<file path="src/rtl/qif_pkg.sv">
// Shared types and helpers for the QIF neuron bank: FSM state encoding,
// default neuron constants and the membrane saturation function.
package qif_pkg;

    typedef enum logic [1:0] {
        ST_IDLE   = 2'd0,
        ST_UPDATE = 2'd1,
        ST_DONE   = 2'd2
    } state_t;

    localparam int DEF_V_PEAK  = 4096;
    localparam int DEF_V_RESET = -256;
    localparam int DEF_LEAK    = 16;

    // Clamp a wide signed sum into the representable range of a w-bit signed membrane.
    function automatic logic signed [63:0] sat_v(input logic signed [63:0] s, input int w);
        logic signed [63:0] hi;
        logic signed [63:0] lo;
        hi = (64'sd1 <<< (w - 1)) - 64'sd1;
        lo = -(64'sd1 <<< (w - 1));
        if (s > hi) begin
            sat_v = hi;
        end else if (s < lo) begin
            sat_v = lo;
        end else begin
            sat_v = s;
        end
    endfunction

endpackage

</file>
<file path="src/rtl/qif_update.sv">
// Combinational single-neuron QIF step: V' = V + (V*V >> SQ_SHIFT) + B - LEAK.
// Optional refractory handling is compiled in with QIF_REFRACTORY_EN.
module qif_update
    import qif_pkg::*;
#(
    parameter int IN_W         = 8,
    parameter int V_W          = 16,
    parameter int SQ_SHIFT     = 8,
    parameter int LEAK         = DEF_LEAK,
    parameter int V_PEAK       = DEF_V_PEAK,
`ifdef QIF_REFRACTORY_EN
    parameter int REF_W        = 2,
    parameter int REFRAC_STEPS = 2,
`endif
    parameter int V_RESET      = DEF_V_RESET
) (
    input  logic signed [V_W-1:0]  v_i,
    input  logic        [IN_W-1:0] b_i,
`ifdef QIF_REFRACTORY_EN
    input  logic        [REF_W-1:0] ref_i,
    output logic        [REF_W-1:0] ref_o,
`endif
    output logic signed [V_W-1:0]  v_o,
    output logic                   spike_o
);

    localparam int SUM_W = 2 * V_W + 2;
    localparam logic signed [SUM_W-1:0] LEAK_S  = SUM_W'(LEAK);
    localparam logic signed [SUM_W-1:0] PEAK_S  = SUM_W'(V_PEAK);
    localparam logic signed [V_W-1:0]   RESET_S = V_W'(V_RESET);
`ifdef QIF_REFRACTORY_EN
    localparam logic [REF_W-1:0]        REF_LOAD = REF_W'(REFRAC_STEPS);
`endif

    logic signed [2*V_W-1:0] v_ext_s;
    logic        [2*V_W-1:0] sq_s;
    logic signed [SUM_W-1:0] sum_s;
    logic                    cross_s;

    // Square, sum and threshold test; the spike decision uses the unsaturated sum.
    always_comb begin
        v_ext_s = {{V_W{v_i[V_W-1]}}, v_i};
        sq_s    = $unsigned(v_ext_s * v_ext_s);
        sum_s   = {{2{v_ext_s[2*V_W-1]}}, v_ext_s}
                + {2'b00, (sq_s >> SQ_SHIFT)}
                + {{(SUM_W - IN_W){1'b0}}, b_i}
                - LEAK_S;
        cross_s = (sum_s >= PEAK_S);
    end

    // Select the new membrane value and spike flag.
    always_comb begin
        v_o     = V_W'(sat_v(64'(sum_s), V_W));
        spike_o = 1'b0;
`ifdef QIF_REFRACTORY_EN
        ref_o   = {REF_W{1'b0}};
        if (ref_i != {REF_W{1'b0}}) begin
            v_o   = RESET_S;
            ref_o = ref_i - REF_W'(1);
        end else if (cross_s) begin
            v_o     = RESET_S;
            spike_o = 1'b1;
            ref_o   = REF_LOAD;
        end else begin
            ref_o = {REF_W{1'b0}};
        end
`else
        if (cross_s) begin
            v_o     = RESET_S;
            spike_o = 1'b1;
        end else begin
            spike_o = 1'b0;
        end
`endif
    end

endmodule

</file>
<file path="src/rtl/qif_neuron_bank.sv">
// Bank of NUM_CH QIF neurons sharing one time-multiplexed qif_update datapath.
// Define QIF_REFRACTORY_EN to add per-channel refractory counters.
module qif_neuron_bank
    import qif_pkg::*;
#(
    parameter int NUM_CH       = 4,
    parameter int IN_W         = 8,
    parameter int V_W          = 16,
    parameter int SQ_SHIFT     = 8,
    parameter int LEAK         = DEF_LEAK,
    parameter int V_PEAK       = DEF_V_PEAK,
    parameter int V_RESET      = DEF_V_RESET,
    parameter int REFRAC_STEPS = 2,
    localparam int IDX_W       = (NUM_CH > 1) ? $clog2(NUM_CH) : 1
) (
    input  logic                     clk,
    input  logic                     rst_n,
    input  logic                     step,
    input  logic [NUM_CH*IN_W-1:0]   b_in,
    input  logic [IDX_W-1:0]         mon_sel,
    output logic                     busy,
    output logic                     step_done,
    output logic [NUM_CH-1:0]        spike_vec,
    output logic                     spike_valid,
    output logic [IDX_W-1:0]         spike_ch,
    output logic signed [V_W-1:0]    v_mon
);

    localparam logic [IDX_W-1:0] LAST_IDX = IDX_W'(NUM_CH - 1);
    localparam logic [IDX_W:0]   NUM_CH_L = (IDX_W + 1)'(NUM_CH);
    localparam int REF_W = (REFRAC_STEPS > 0) ? $clog2(REFRAC_STEPS + 1) : 1;

    if (NUM_CH < 1 || REFRAC_STEPS < 0) begin : g_bad_cfg
        $error("qif_neuron_bank: NUM_CH must be >= 1 and REFRAC_STEPS >= 0");
    end

    state_t                  state_q;
    logic [IDX_W-1:0]        idx_q;
    logic [NUM_CH*IN_W-1:0]  b_q;
    logic signed [V_W-1:0]   v_q [NUM_CH];
    logic [NUM_CH-1:0]       spike_acc_q;
    logic                    busy_q;
    logic                    step_done_q;
    logic [NUM_CH-1:0]       spike_vec_q;
    logic                    spike_valid_q;
    logic [IDX_W-1:0]        spike_ch_q;
    logic signed [V_W-1:0]   v_mon_q;

    logic signed [V_W-1:0]   cur_v_s;
    logic [IN_W-1:0]         cur_b_s;
    logic signed [V_W-1:0]   new_v_s;
    logic                    new_spike_s;
    logic [IDX_W-1:0]        mon_idx_s;

`ifdef QIF_REFRACTORY_EN
    logic [REF_W-1:0]        ref_q [NUM_CH];
    logic [REF_W-1:0]        cur_ref_s;
    logic [REF_W-1:0]        new_ref_s;
`endif

    // Operand fetch for the channel being updated and a range-safe monitor index.
    always_comb begin
        cur_v_s = v_q[idx_q];
        cur_b_s = b_q[int'(idx_q) * IN_W +: IN_W];
`ifdef QIF_REFRACTORY_EN
        cur_ref_s = ref_q[idx_q];
`endif
        if ({1'b0, mon_sel} < NUM_CH_L) begin
            mon_idx_s = mon_sel;
        end else begin
            mon_idx_s = {IDX_W{1'b0}};
        end
    end

    qif_update #(
        .IN_W         (IN_W),
        .V_W          (V_W),
        .SQ_SHIFT     (SQ_SHIFT),
        .LEAK         (LEAK),
        .V_PEAK       (V_PEAK),
`ifdef QIF_REFRACTORY_EN
        .REF_W        (REF_W),
        .REFRAC_STEPS (REFRAC_STEPS),
`endif
        .V_RESET      (V_RESET)
    ) u_update (
        .v_i     (cur_v_s),
        .b_i     (cur_b_s),
`ifdef QIF_REFRACTORY_EN
        .ref_i   (cur_ref_s),
        .ref_o   (new_ref_s),
`endif
        .v_o     (new_v_s),
        .spike_o (new_spike_s)
    );

    // Step sequencer, neuron state arrays and all registered outputs.
    always_ff @(posedge clk or negedge rst_n) begin
        if (!rst_n) begin
            state_q       <= ST_IDLE;
            idx_q         <= {IDX_W{1'b0}};
            b_q           <= {(NUM_CH*IN_W){1'b0}};
            spike_acc_q   <= {NUM_CH{1'b0}};
            busy_q        <= 1'b0;
            step_done_q   <= 1'b0;
            spike_vec_q   <= {NUM_CH{1'b0}};
            spike_valid_q <= 1'b0;
            spike_ch_q    <= {IDX_W{1'b0}};
            v_mon_q       <= {V_W{1'b0}};
            for (int k = 0; k < NUM_CH; k++) begin
                v_q[k] <= {V_W{1'b0}};
`ifdef QIF_REFRACTORY_EN
                ref_q[k] <= {REF_W{1'b0}};
`endif
            end
        end else begin
            step_done_q   <= 1'b0;
            spike_valid_q <= 1'b0;
            v_mon_q       <= v_q[mon_idx_s];
            case (state_q)
                ST_IDLE: begin
                    if (step) begin
                        b_q         <= b_in;
                        idx_q       <= {IDX_W{1'b0}};
                        spike_acc_q <= {NUM_CH{1'b0}};
                        busy_q      <= 1'b1;
                        state_q     <= ST_UPDATE;
                    end
                end
                ST_UPDATE: begin
                    v_q[idx_q]         <= new_v_s;
`ifdef QIF_REFRACTORY_EN
                    ref_q[idx_q]       <= new_ref_s;
`endif
                    spike_acc_q[idx_q] <= new_spike_s;
                    spike_valid_q      <= new_spike_s;
                    spike_ch_q         <= idx_q;
                    if (idx_q == LAST_IDX) begin
                        state_q <= ST_DONE;
                    end else begin
                        idx_q <= idx_q + IDX_W'(1);
                    end
                end
                ST_DONE: begin
                    // Publish the whole step's spikes together with the done pulse.
                    spike_vec_q <= spike_acc_q;
                    step_done_q <= 1'b1;
                    busy_q      <= 1'b0;
                    state_q     <= ST_IDLE;
                end
                default: begin
                    busy_q  <= 1'b0;
                    state_q <= ST_IDLE;
                end
            endcase
        end
    end

    assign busy        = busy_q;
    assign step_done   = step_done_q;
    assign spike_vec   = spike_vec_q;
    assign spike_valid = spike_valid_q;
    assign spike_ch    = spike_ch_q;
    assign v_mon       = v_mon_q;

endmodule

</file>
<file path="config.mk">
export PLATFORM = ihp-sg13g2
export DESIGN_NAME = qif_neuron_bank
export DESIGN_NICKNAME = d
export VERILOG_FILES = /design/src/rtl/qif_pkg.sv /design/src/rtl/qif_update.sv /design/src/rtl/qif_neuron_bank.sv
export SDC_FILE = /design/constraint.sdc
export NUM_CORES = 1
export LEC_CHECK = 0
export ABC_AREA = 1
export BUFFER_PORTS_ARGS = -buffer_cell sg13g2_buf_4
export CAP_MARGIN = 25
export CORE_MARGIN = 18
export CORE_UTILIZATION = 59
export CTS_BUF_LIST = sg13g2_buf_8
export DETAILED_ROUTE_END_ITERATION = 16
export HOLD_SLACK_MARGIN = 0.06
export PLACE_DENSITY = 0.77
export SLEW_MARGIN = 20
export SYNTH_ARGS = -nofsm -noshare
export SYNTH_HDL_FRONTEND = slang
export SYNTH_SLANG_ARGS = --single-unit
</file>
<file path="constraint.sdc">
create_clock -name clk -period 4.8 [get_ports clk]
set_input_delay 0.48 -clock clk [delete_from_list [all_inputs] [get_ports clk]]
set_output_delay 0.48 -clock clk [all_outputs]
set_load 0.05 [all_outputs]
</file>
==> summary.txt, run 1 <==
STA
  – Final setup vio count: 57
  – Worst setup slack after layout: -1590 ps
  – Worst-Margin Slew: 510 ps
  – Fin Hold WS: 315 ps
  – Worst Clk Skew: 10.9 ps
  – Final period util: 133%
  – Max-fanout violation count: 1
  – Minimum clock period: 6390 ps
  – RSZ-0062 raised after global routing: true
  – Fmax: 0.156 GHz
  – Hold violation total from the final report: 0
  – Slew Limit Headroom: 79.7%
  – Max-slew violation count: 0

Logic synthesis
  – Syn_nets: 2,503
  – Synthesized area: 27,600 sq um
  – Synth Warn #: 1
  – Mapped Cells: 2,466
  – Yosys reg bits: 114
  – Sequential fraction of the synthesis area: 20.2%
  – Syn avg cell area: 11.2 sq um
  – Synth cell types: 34

Setup path
  – Reg-to-reg endpoint: v_q[6]
  – CP Data Arrival Time: 6580 ps
  – CP max-delay cell: dfrbpq_2
  – Crit-path max FO: 8
  – Flop2flop setup slack: -1590 ps
  – CP max stage delay: 230 ps
  – Crit-path most repeated cell: nand2_1
  – Critical Path Source Type: flip-flop
  – Reg2reg start: idx_q[1]
  – CP Capture Type: flip-flop
  – Crit Path Class: reg -> reg
  – Worst r2r path cells: 63
  – Critical Path RT: 4980 ps

Layout
  – Final core occ: 83.7%
  – # diodes: 0
  – Area grow syn2layout: 38.6%
  – Fin nets: 3,635
  – Most common cell after layout, fill and taps aside: buf_1
  – Most frequent cells in the layout: buf_1, nand2_1, inv_1
  – Share of cells above drive strength 1: 16.1%

Floorplanning
  – I/O pin cnt: 62
  – Core ar.: 45,700 sq um
  – Tap cells: 0
  – Die height: 252 microns
  – Die X: 252 microns
  – DIE AREA: 63,700 sq um
  – FP Rows: 56
  – Starting Density: 60.4%

Detailed routing
  – Metal4 WL: 14,000 microns
  – DR iter-0 viols: 2,074
  – Drt first pass iters: 7
  – Metal2 WL: 40,300 microns
  – Total number of vias: 21,900
  – Wirelength per Cell: 23.5 microns
  – Drt total wl: 84,800 microns
  – DR top layer: Metal5
  – Metal3 wire length: 30,100 microns
  – DRC viols: 0
  – Via density per instance: 6.06
  – Routed Antenna Nets: 0

Clock network
  – CTS H-Tree Depth: 5
  – CTS max path bufs: 3
  – Clock transition at path regs: 30 ps
  – Num CTS Buffers: 49
  – CTS tree: built
  – Clk sink count: 114
  – Hold Buf Count CTS: 0
  – Worst-Skew Late Latency: 300 ps
  – Clock root buffer: buf_8

Global routing
  – Total GRT Usage: 14.9%
  – Vias in the first global route: 18,800
  – Initial antenna violation count: 0
  – Global route overflow: 0
  – Largest net degree at the start of global routing: 17
  – First-pass GRT wire length: 118,000 microns

Placement
  – Detailed placer's ending HPWL: 57,400 microns
  – PortBufs: 61
  – Placer Congestion: 0.530
  – Pre-CTS setup slack: -1270 ps

Hold path
  – Hold EP: b_q[12]
  – Hold path startpoint: b_q[12]
  – Number of cells on the worst hold path: 1
  – Tightest Hold Check Type: reg -> reg

Status
  – Outcome: complete, but fails checks
  – Failing checks: fanout limit, setup timing

Flow run
  – Max-Cap Viols: 0
final cells by class:
class | count | area (sq um)
sequential | 114 | 5590
inverter | 237 | 1350
clock inverter | 14 | 76.2
multi-input combinational | 2015 | 20200
timing repair buffer | 1181 | 9880
clock buffer | 49 | 1160
fill | 1703 | 7460
repair_timing:
item / CTS / global route
endpoints found under the setup margin: 57 / 57
resized for setup: 67 / 177
setup buffers: 51 / 97
pin swaps: 81 / 167
cell usage after synthesis:
cell      number  share of area (%)
a21o_1        21               0.97
a21oi_1      173                5.7
a21oi_2        4               0.21
a221oi_1       1              0.053
a22oi_1       39                1.5
and2_1        25               0.82
and3_1         2              0.092
buf_1         40                1.1
buf_16         2               0.33
buf_2         23               0.76
buf_4         17               0.89
buf_8         18                1.5
dfrbpq_1     114                 20
inv_1        222                4.4
inv_2         11               0.29
inv_4          3               0.12
inv_8          1              0.066
mux2_1        39                2.6
nand2_1      535                 14
nand2_2       83                3.3
nand2b_1      81                2.7
nand2b_2       5               0.26
nand3_1      198                6.5
nand3b_1      10               0.46
nand4_1        5               0.20
nor2_1       274                7.2
nor2_2        46                1.8
nor2b_1       61                2.0
nor2b_2        2              0.092
nor3_1         9               0.30
o21ai_1       77                2.5
or2_1          2              0.066
xnor2_1      231                 12
xor2_1        92                4.8
critical path: cells and delay by family, from the launching register on:
family          cells  cell delay, ps
simple gates       39            3430
buf+inv            15            1560
flops               1             230
compound gates      6             650
xor+xnor            3             380
cells by family (layout without fill, tap and decap cells):
family	count (synthesis)	in the layout	share of synthesized area, %
and+or+nand+nor	1338	1338	39.8
DFF	114	114	20.2
AOI/OAI and AO/OA	315	315	11.0
muxes	39	39	2.56
xor gates and xnor gates	323	323	17.0
buffers and inverters	337	1481	9.42
state kept, by name, summed over array words and instances, names as in the netlist, 2 cells and up:
| signal | cells |
|---|---|
| v_q | 52 |
| spike_acc_q | 4 |
| idx_q | 2 |
| v_mon | 13 |
| b_q | 32 |
| spike_vec | 4 |
| state_q | 2 |
| spike_ch | 2 |
stage by stage:
stage | instances | cell area, sq um | TNS (ps)
2_1_floorplan | 2466 | 27700 | -18500
3_3_place_gp | 3403 | 34900 | -57300
3_5_place_dp | 3403 | 34900 | -68760
4_1_cts | 3517 | 36800 | -56280
5_1_grt | 3610 | 38300 | -111350
6_report | 3610 | 38300 | -86440
routing by layer:
metal   vias up  track usage [%]
Metal2     9636             39.8
Metal1    10200                -
Metal5        -                0
Metal3     1993             19.9
Metal4       67             2.38
how the worst max path moves through the flow:
| stage | startpoint | slack, ps | depth (start not counted) | end |
|---|---|---|---|---|
| after global placement | idx_q[0] | -1040 | 60 | v_q[22] |
| after global routing | idx_q[0] | -2020 | 63 | v_q[24] |
| after floorplan | idx_q[0] | -390 | 61 | v_q[27] |
| after CTS | idx_q[0] | -1030 | 62 | v_q[39] |
| after detailed placement | idx_q[0] | -1270 | 60 | v_q[21] |
| final | idx_q[1] | -1590 | 63 | v_q[6] |
Power of run 1 is not shown: default switching activity piles up to over one toggle a cycle in this logic, so the estimate is an artifact.
==> run 2: changes to the inputs <==
CORE_UTILIZATION = 60   (was 59)
PLACE_DENSITY = 0.75   (was 0.77)
clock period = 6.2 ns   (was 4.8 ns; I/O delays follow)
==> summary.txt, run 2 (synthesis gave the netlist of run 1 again) <==
Status
  – Outcome: complete, but fails checks
  – Failing checks: fanout limit

Detailed routing
  – Total number of vias: 16,600
  – DR iter-0 viols: 1,048
  – Via density per instance: 5.95
  – Drt first pass iters: 5
  – Routed Antenna Nets: 0
  – DRC viols: 0
  – Wirelength per Cell: 21.9 microns
  – Drt total wl: 61,000 microns

Hold path
  – Tightest Hold Check Type: reg -> reg
  – Hold path startpoint: spike_ch[0]

Clock network
  – CTS H-Tree Depth: 5
  – Num CTS Buffers: 49
  – CTS max path bufs: 3
  – Clock root buffer: buf_8
  – Clock transition at path regs: 20 ps
  – CTS tree: built
  – Clk sink count: 114
  – Worst-Skew Late Latency: 300 ps

Setup path
  – Crit Path Class: reg -> reg
  – CP Capture Type: flip-flop
  – CP Buf/Inv Count: 12
  – Crit-path max FO: 8
  – CP max stage delay: 230 ps
  – CP Data Arrival Time: 6310 ps
  – Top delay family on crit path: simple AND/OR/NAND/NOR gates
  – Reg2reg start: idx_q[1]
  – CP max-delay cell: dfrbpq_2
  – Crit-path most repeated cell: nand2_2
  – Critical Path RT: 6370 ps
  – Critical Path Source Type: flip-flop
  – Critical path launch point: idx_q[1]

Layout
  – Final instance area: 31,600 sq um
  – Area of the multi-input gates: 19,900 sq um
  – Fin nets: 2,811
  – Sequential cell area: 5590 sq um
  – Layout filler cell count: 2,329
  – Most common cell after layout, fill and taps aside: nand2_1
  – Most frequent cells in the layout: nand2_1, nor2_1, inv_1
  – Most flops, register: v_q
  – Max FFs per register: 52
  – # diodes: 0
  – Non-filler instance count after layout: 2,786
  – Share of cells above drive strength 1: 16.3%
  – Final core occ: 69.8%
  – Area grow syn2layout: 14.6%

STA
  – Final period util: 99.0%
  – Worst-Margin Slew: 411 ps
  – Worst Clk Skew: 7.11 ps
  – Max-fanout violation count: 1
  – RSZ-0062 raised after global routing: true
  – Max-slew violation count: 0
  – Hold violation total from the final report: 0
  – Slew Limit Headroom: 83.6%
  – Minimum clock period: 6140 ps
  – Fmax: 0.163 GHz
  – Final setup vio count: 0

Floorplanning
  – Die height: 250 microns
  – FP Rows: 56
  – Tap cells: 0
  – I/O pin cnt: 62
  – Starting Density: 60.9%
  – Die X: 250 microns
  – DIE AREA: 62,700 sq um
  – Core ar.: 45,300 sq um

Placement
  – DP Cell Count: 2,563
  – Placer Congestion: 0.536
  – PortBufs: 61
  – Area post-placement: 28,300 sq um
  – Detailed placer's ending HPWL: 47,900 microns

Global routing
  – Largest net degree at the start of global routing: 17
  – Initial antenna violation count: 0
  – Vias in the first global route: 15,200
  – Total GRT Usage: 12.3%
  – Global route overflow: 0
  – First-pass GRT wire length: 93,100 microns

Flow run
  – Max-Cap Viols: 0
run 2: cell count changes in the layout (fill, tap and decap cells not counted), moves of 7 or more:
cell	delta
nand2_1	+51
a21oi_1	+17
nor2b_2	-7
nand2_2	-51
buf_8	-13
nor2_2	-16
nor2_1	+16
nor2b_1	+7
a21oi_2	-17
buf_1	-786
buf_2	-24
run 2: routing by layer:
layer,routed length [microns],GRT usage [%],vias up
Metal1,-,-,8507
Metal2,31500,31.6,7386
Metal3,24900,18.3,684
Metal4,4700,0.611,4
Metal5,26,0,-
run 2: worst min-delay path: stages, from the launching register on:
cell,delay [ps]
dfrbpq_1,170
inv_1,30
a21oi_1,50
run 2: cell type report:
type	instances	share of cell area (%)
Clock buffer	49	3.65
Multi-Input combinational cell	2015	62.8
Clock inverter	14	0.241
Sequential cell	114	17.7
Timing Repair Buffer	357	11.4
Inverter	237	4.26
run 2: metrics by stage:
step	hold slack, ps	TNS (ps)	setup slack [ps]
5_1_grt	325	-24890	-499
4_1_cts	302	0	0.175
3_3_place_gp	290	-4870	-137
6_report	297	0	64.7
2_1_floorplan	271	0	960
3_5_place_dp	284	-10490	-279
run 2: what timing repair did:
action                     in CTS  in global routing
resized for setup              18                161
hold buffers                    0                  0
gates cloned                    0                  0
setup endpoints to repair      57                 57
pin swaps                      25                142
setup buffers                  32                129
run 2: path summary, 6_finish.rpt:
kind / end / slack [ps] / cells past startpoint
hold / removal: spike_ch[0] / 300 / 2
hold reg to reg: spike_ch[0] / 300 / 2
min in group asynchronous: b_q[3] / 520 / 1
setup reg to reg: v_q[37] / 60 / 61
max in group asynchronous: v_mon[4] / 4480 / 6
setup / recovery: v_q[37] / 60 / 61
Power of run 2 is left out for the same reason.
==> run 3: changes to the inputs <==
--- a/config.mk
+++ b/config.mk
@@ -9,10 +9,11 @@
 export BUFFER_PORTS_ARGS = -buffer_cell sg13g2_buf_4
 export CAP_MARGIN = 25
-export CORE_MARGIN = 18
-export CORE_UTILIZATION = 60
+export CELL_PAD_IN_SITES_DETAIL_PLACEMENT = 1
+export CELL_PAD_IN_SITES_GLOBAL_PLACEMENT = 1
+export CORE_UTILIZATION = 49
 export CTS_BUF_LIST = sg13g2_buf_8
 export DETAILED_ROUTE_END_ITERATION = 16
 export HOLD_SLACK_MARGIN = 0.06
-export PLACE_DENSITY = 0.75
+export PLACE_DENSITY = 0.81
 export SLEW_MARGIN = 20
 export SYNTH_ARGS = -nofsm -noshare
==> constraint.sdc (replaced) <==
create_clock -name clk -period 6.2 [get_ports clk]
set_input_delay 0.31 -clock clk [delete_from_list [all_inputs] [get_ports clk]]
set_output_delay 0.31 -clock clk [all_outputs]
set_load 0.05 [all_outputs]
==> summary.txt, run 3 (synthesis gave the netlist of run 1 again) <==
Layout
  – Most common cell after layout, fill and taps aside: nand2_1
  – Area grow syn2layout: 19.9%
  – Most frequent cells in the layout: nand2_1, buf_1, xnor2_1
  – # diodes: 0
  – Fin nets: 2,972
  – Final instance area: 33,100 sq um
  – Final core occ: 59.7%
  – Most flops, register: v_q
  – Layout filler cell count: 4,327
  – Share of cells above drive strength 1: 17.3%
  – Max FFs per register: 52
  – Non-filler instance count after layout: 2,947

STA
  – Worst Clk Skew: 9.34 ps
  – RSZ-0062 raised after global routing: true
  – Worst setup slack after layout: -604 ps
  – Fmax: 0.147 GHz
  – Final period util: 110%
  – Hold violation total from the final report: 0
  – Minimum clock period: 6800 ps
  – Final setup vio count: 57
  – Fin Hold WS: 196 ps
  – Slew Limit Headroom: 81.0%
  – Max-slew violation count: 0
  – Worst-Margin Slew: 476 ps
  – Max-fanout violation count: 1

Detailed routing
  – Wirelength per Cell: 27.4 microns
  – Metal4 WL: 6210 microns
  – Drt first pass iters: 7
  – Total number of vias: 18,200
  – Metal2 WL: 44,400 microns
  – DR iter-0 viols: 1,282
  – Via density per instance: 6.18
  – DR top layer: Metal5
  – Drt total wl: 80,900 microns
  – Routed Antenna Nets: 0
  – Metal3 wire length: 30,100 microns
  – DRC viols: 0

Clock network
  – Clk sink count: 114
  – Clock root buffer: buf_8
  – CTS H-Tree Depth: 5
  – Worst-Skew Late Latency: 310 ps
  – Clock transition at path regs: 30 ps
  – CTS tree: built
  – CTS max path bufs: 3
  – Hold Buf Count CTS: 0
  – Num CTS Buffers: 49

Setup path
  – Critical Path Source Type: flip-flop
  – Crit Path Class: reg -> reg
  – Crit-path max FO: 8
  – Critical Path RT: 6370 ps
  – CP max stage delay: 270 ps
  – CP Data Arrival Time: 6980 ps
  – Crit-path most repeated cell: nand2_2
  – CP max-delay cell: dfrbpq_2
  – CP Capture Type: flip-flop

Placement
  – Area post-placement: 29,000 sq um
  – Placer Congestion: 0.524
  – DP Cell Count: 2,636
  – Detailed placer's ending HPWL: 57,200 microns
  – PortBufs: 61

Global routing
  – First-pass GRT wire length: 111,000 microns
  – Global route overflow: 0
  – Largest net degree at the start of global routing: 17
  – Initial antenna violation count: 0
  – Total GRT Usage: 12.4%
  – Vias in the first global route: 16,900

Floorplanning
  – I/O pin cnt: 62
  – Starting Density: 49.8%
  – Tap cells: 0
  – FP Rows: 62
  – Die X: 272 microns
  – Die height: 272 microns
  – Core ar.: 55,500 sq um
  – DIE AREA: 74,200 sq um

Status
  – Failing checks: fanout limit, setup timing
  – Outcome: complete, but fails checks

Flow run
  – Max-Cap Viols: 0

Hold path
  – Tightest Hold Check Type: in -> async
## run 3: cell count changes in the layout (fill, tap and decap cells not counted), moves of 3 or more
cell     delta
buf_1     +148
nand2_1    -20
nand2_2    +20
nor2_1     -12
nor2_2     +12
buf_8       +8
inv_2       +8
inv_1       -7
a21oi_1     -4
a21oi_2     +4
buf_2       +3
## run 3: through the flow
step	setup TNS, ps	setup WS, ps
CTS	0	0.0897
global placement	0	21.1
finish	-28440	-604
global route	-50880	-991
floorplan	0	960
detailed placement	-11070	-257
## run 3: critical path: cells and delay by family (launching register included)
kind                      cells  cell delay [ps]
AOI/OAI and AO/OA             1              150
xor gates and xnor gates      7             1180
and+or+nand+nor              42             4220
buffers and inverters         7              800
DFF                           1              270
## run 3: area by class of cell
type	count	area [sq um]	area share (%)
Timing Repair Buffer	518	4920	14.9
Multi-Input combinational cell	2015	20000	60.4
Clock inverter	14	76.2	0.230
Sequential cell	114	5590	16.9
Clock buffer	49	1160	3.49
Inverter	237	1360	4.09
## run 3: per-layer routing
layer / track usage, % / vias up
Metal5: 0 / -
Metal4: 0.515 / 11
Metal3: 18.0 / 852
Metal2: 32.7 / 8537
Metal1: - / 8807
## run 3: final timing paths
path | startpoint | depth (start not counted) | to | slack [ps]
min in group clk | b_in[8] | 2 | b_q[8] | 200
setup / recovery | idx_q[0] | 57 | v_q[8] | -600
hold reg to reg | spike_ch[0] | 2 | spike_ch[0] | 310
hold / removal | rst_n | 1 | b_q[0] | 200
max in group asynchronous | rst_n | 5 | v_mon[2] | 4930
setup reg to reg | idx_q[0] | 57 | v_q[8] | -600
## run 3: repair_timing
action,CTS,global route
setup buffers,40,210
gates resized for setup,27,192
hold endpoints to repair,0,0
pin swaps,36,207
endpoints found under the setup margin,57,57
Power of run 3 is left out for the same reason.
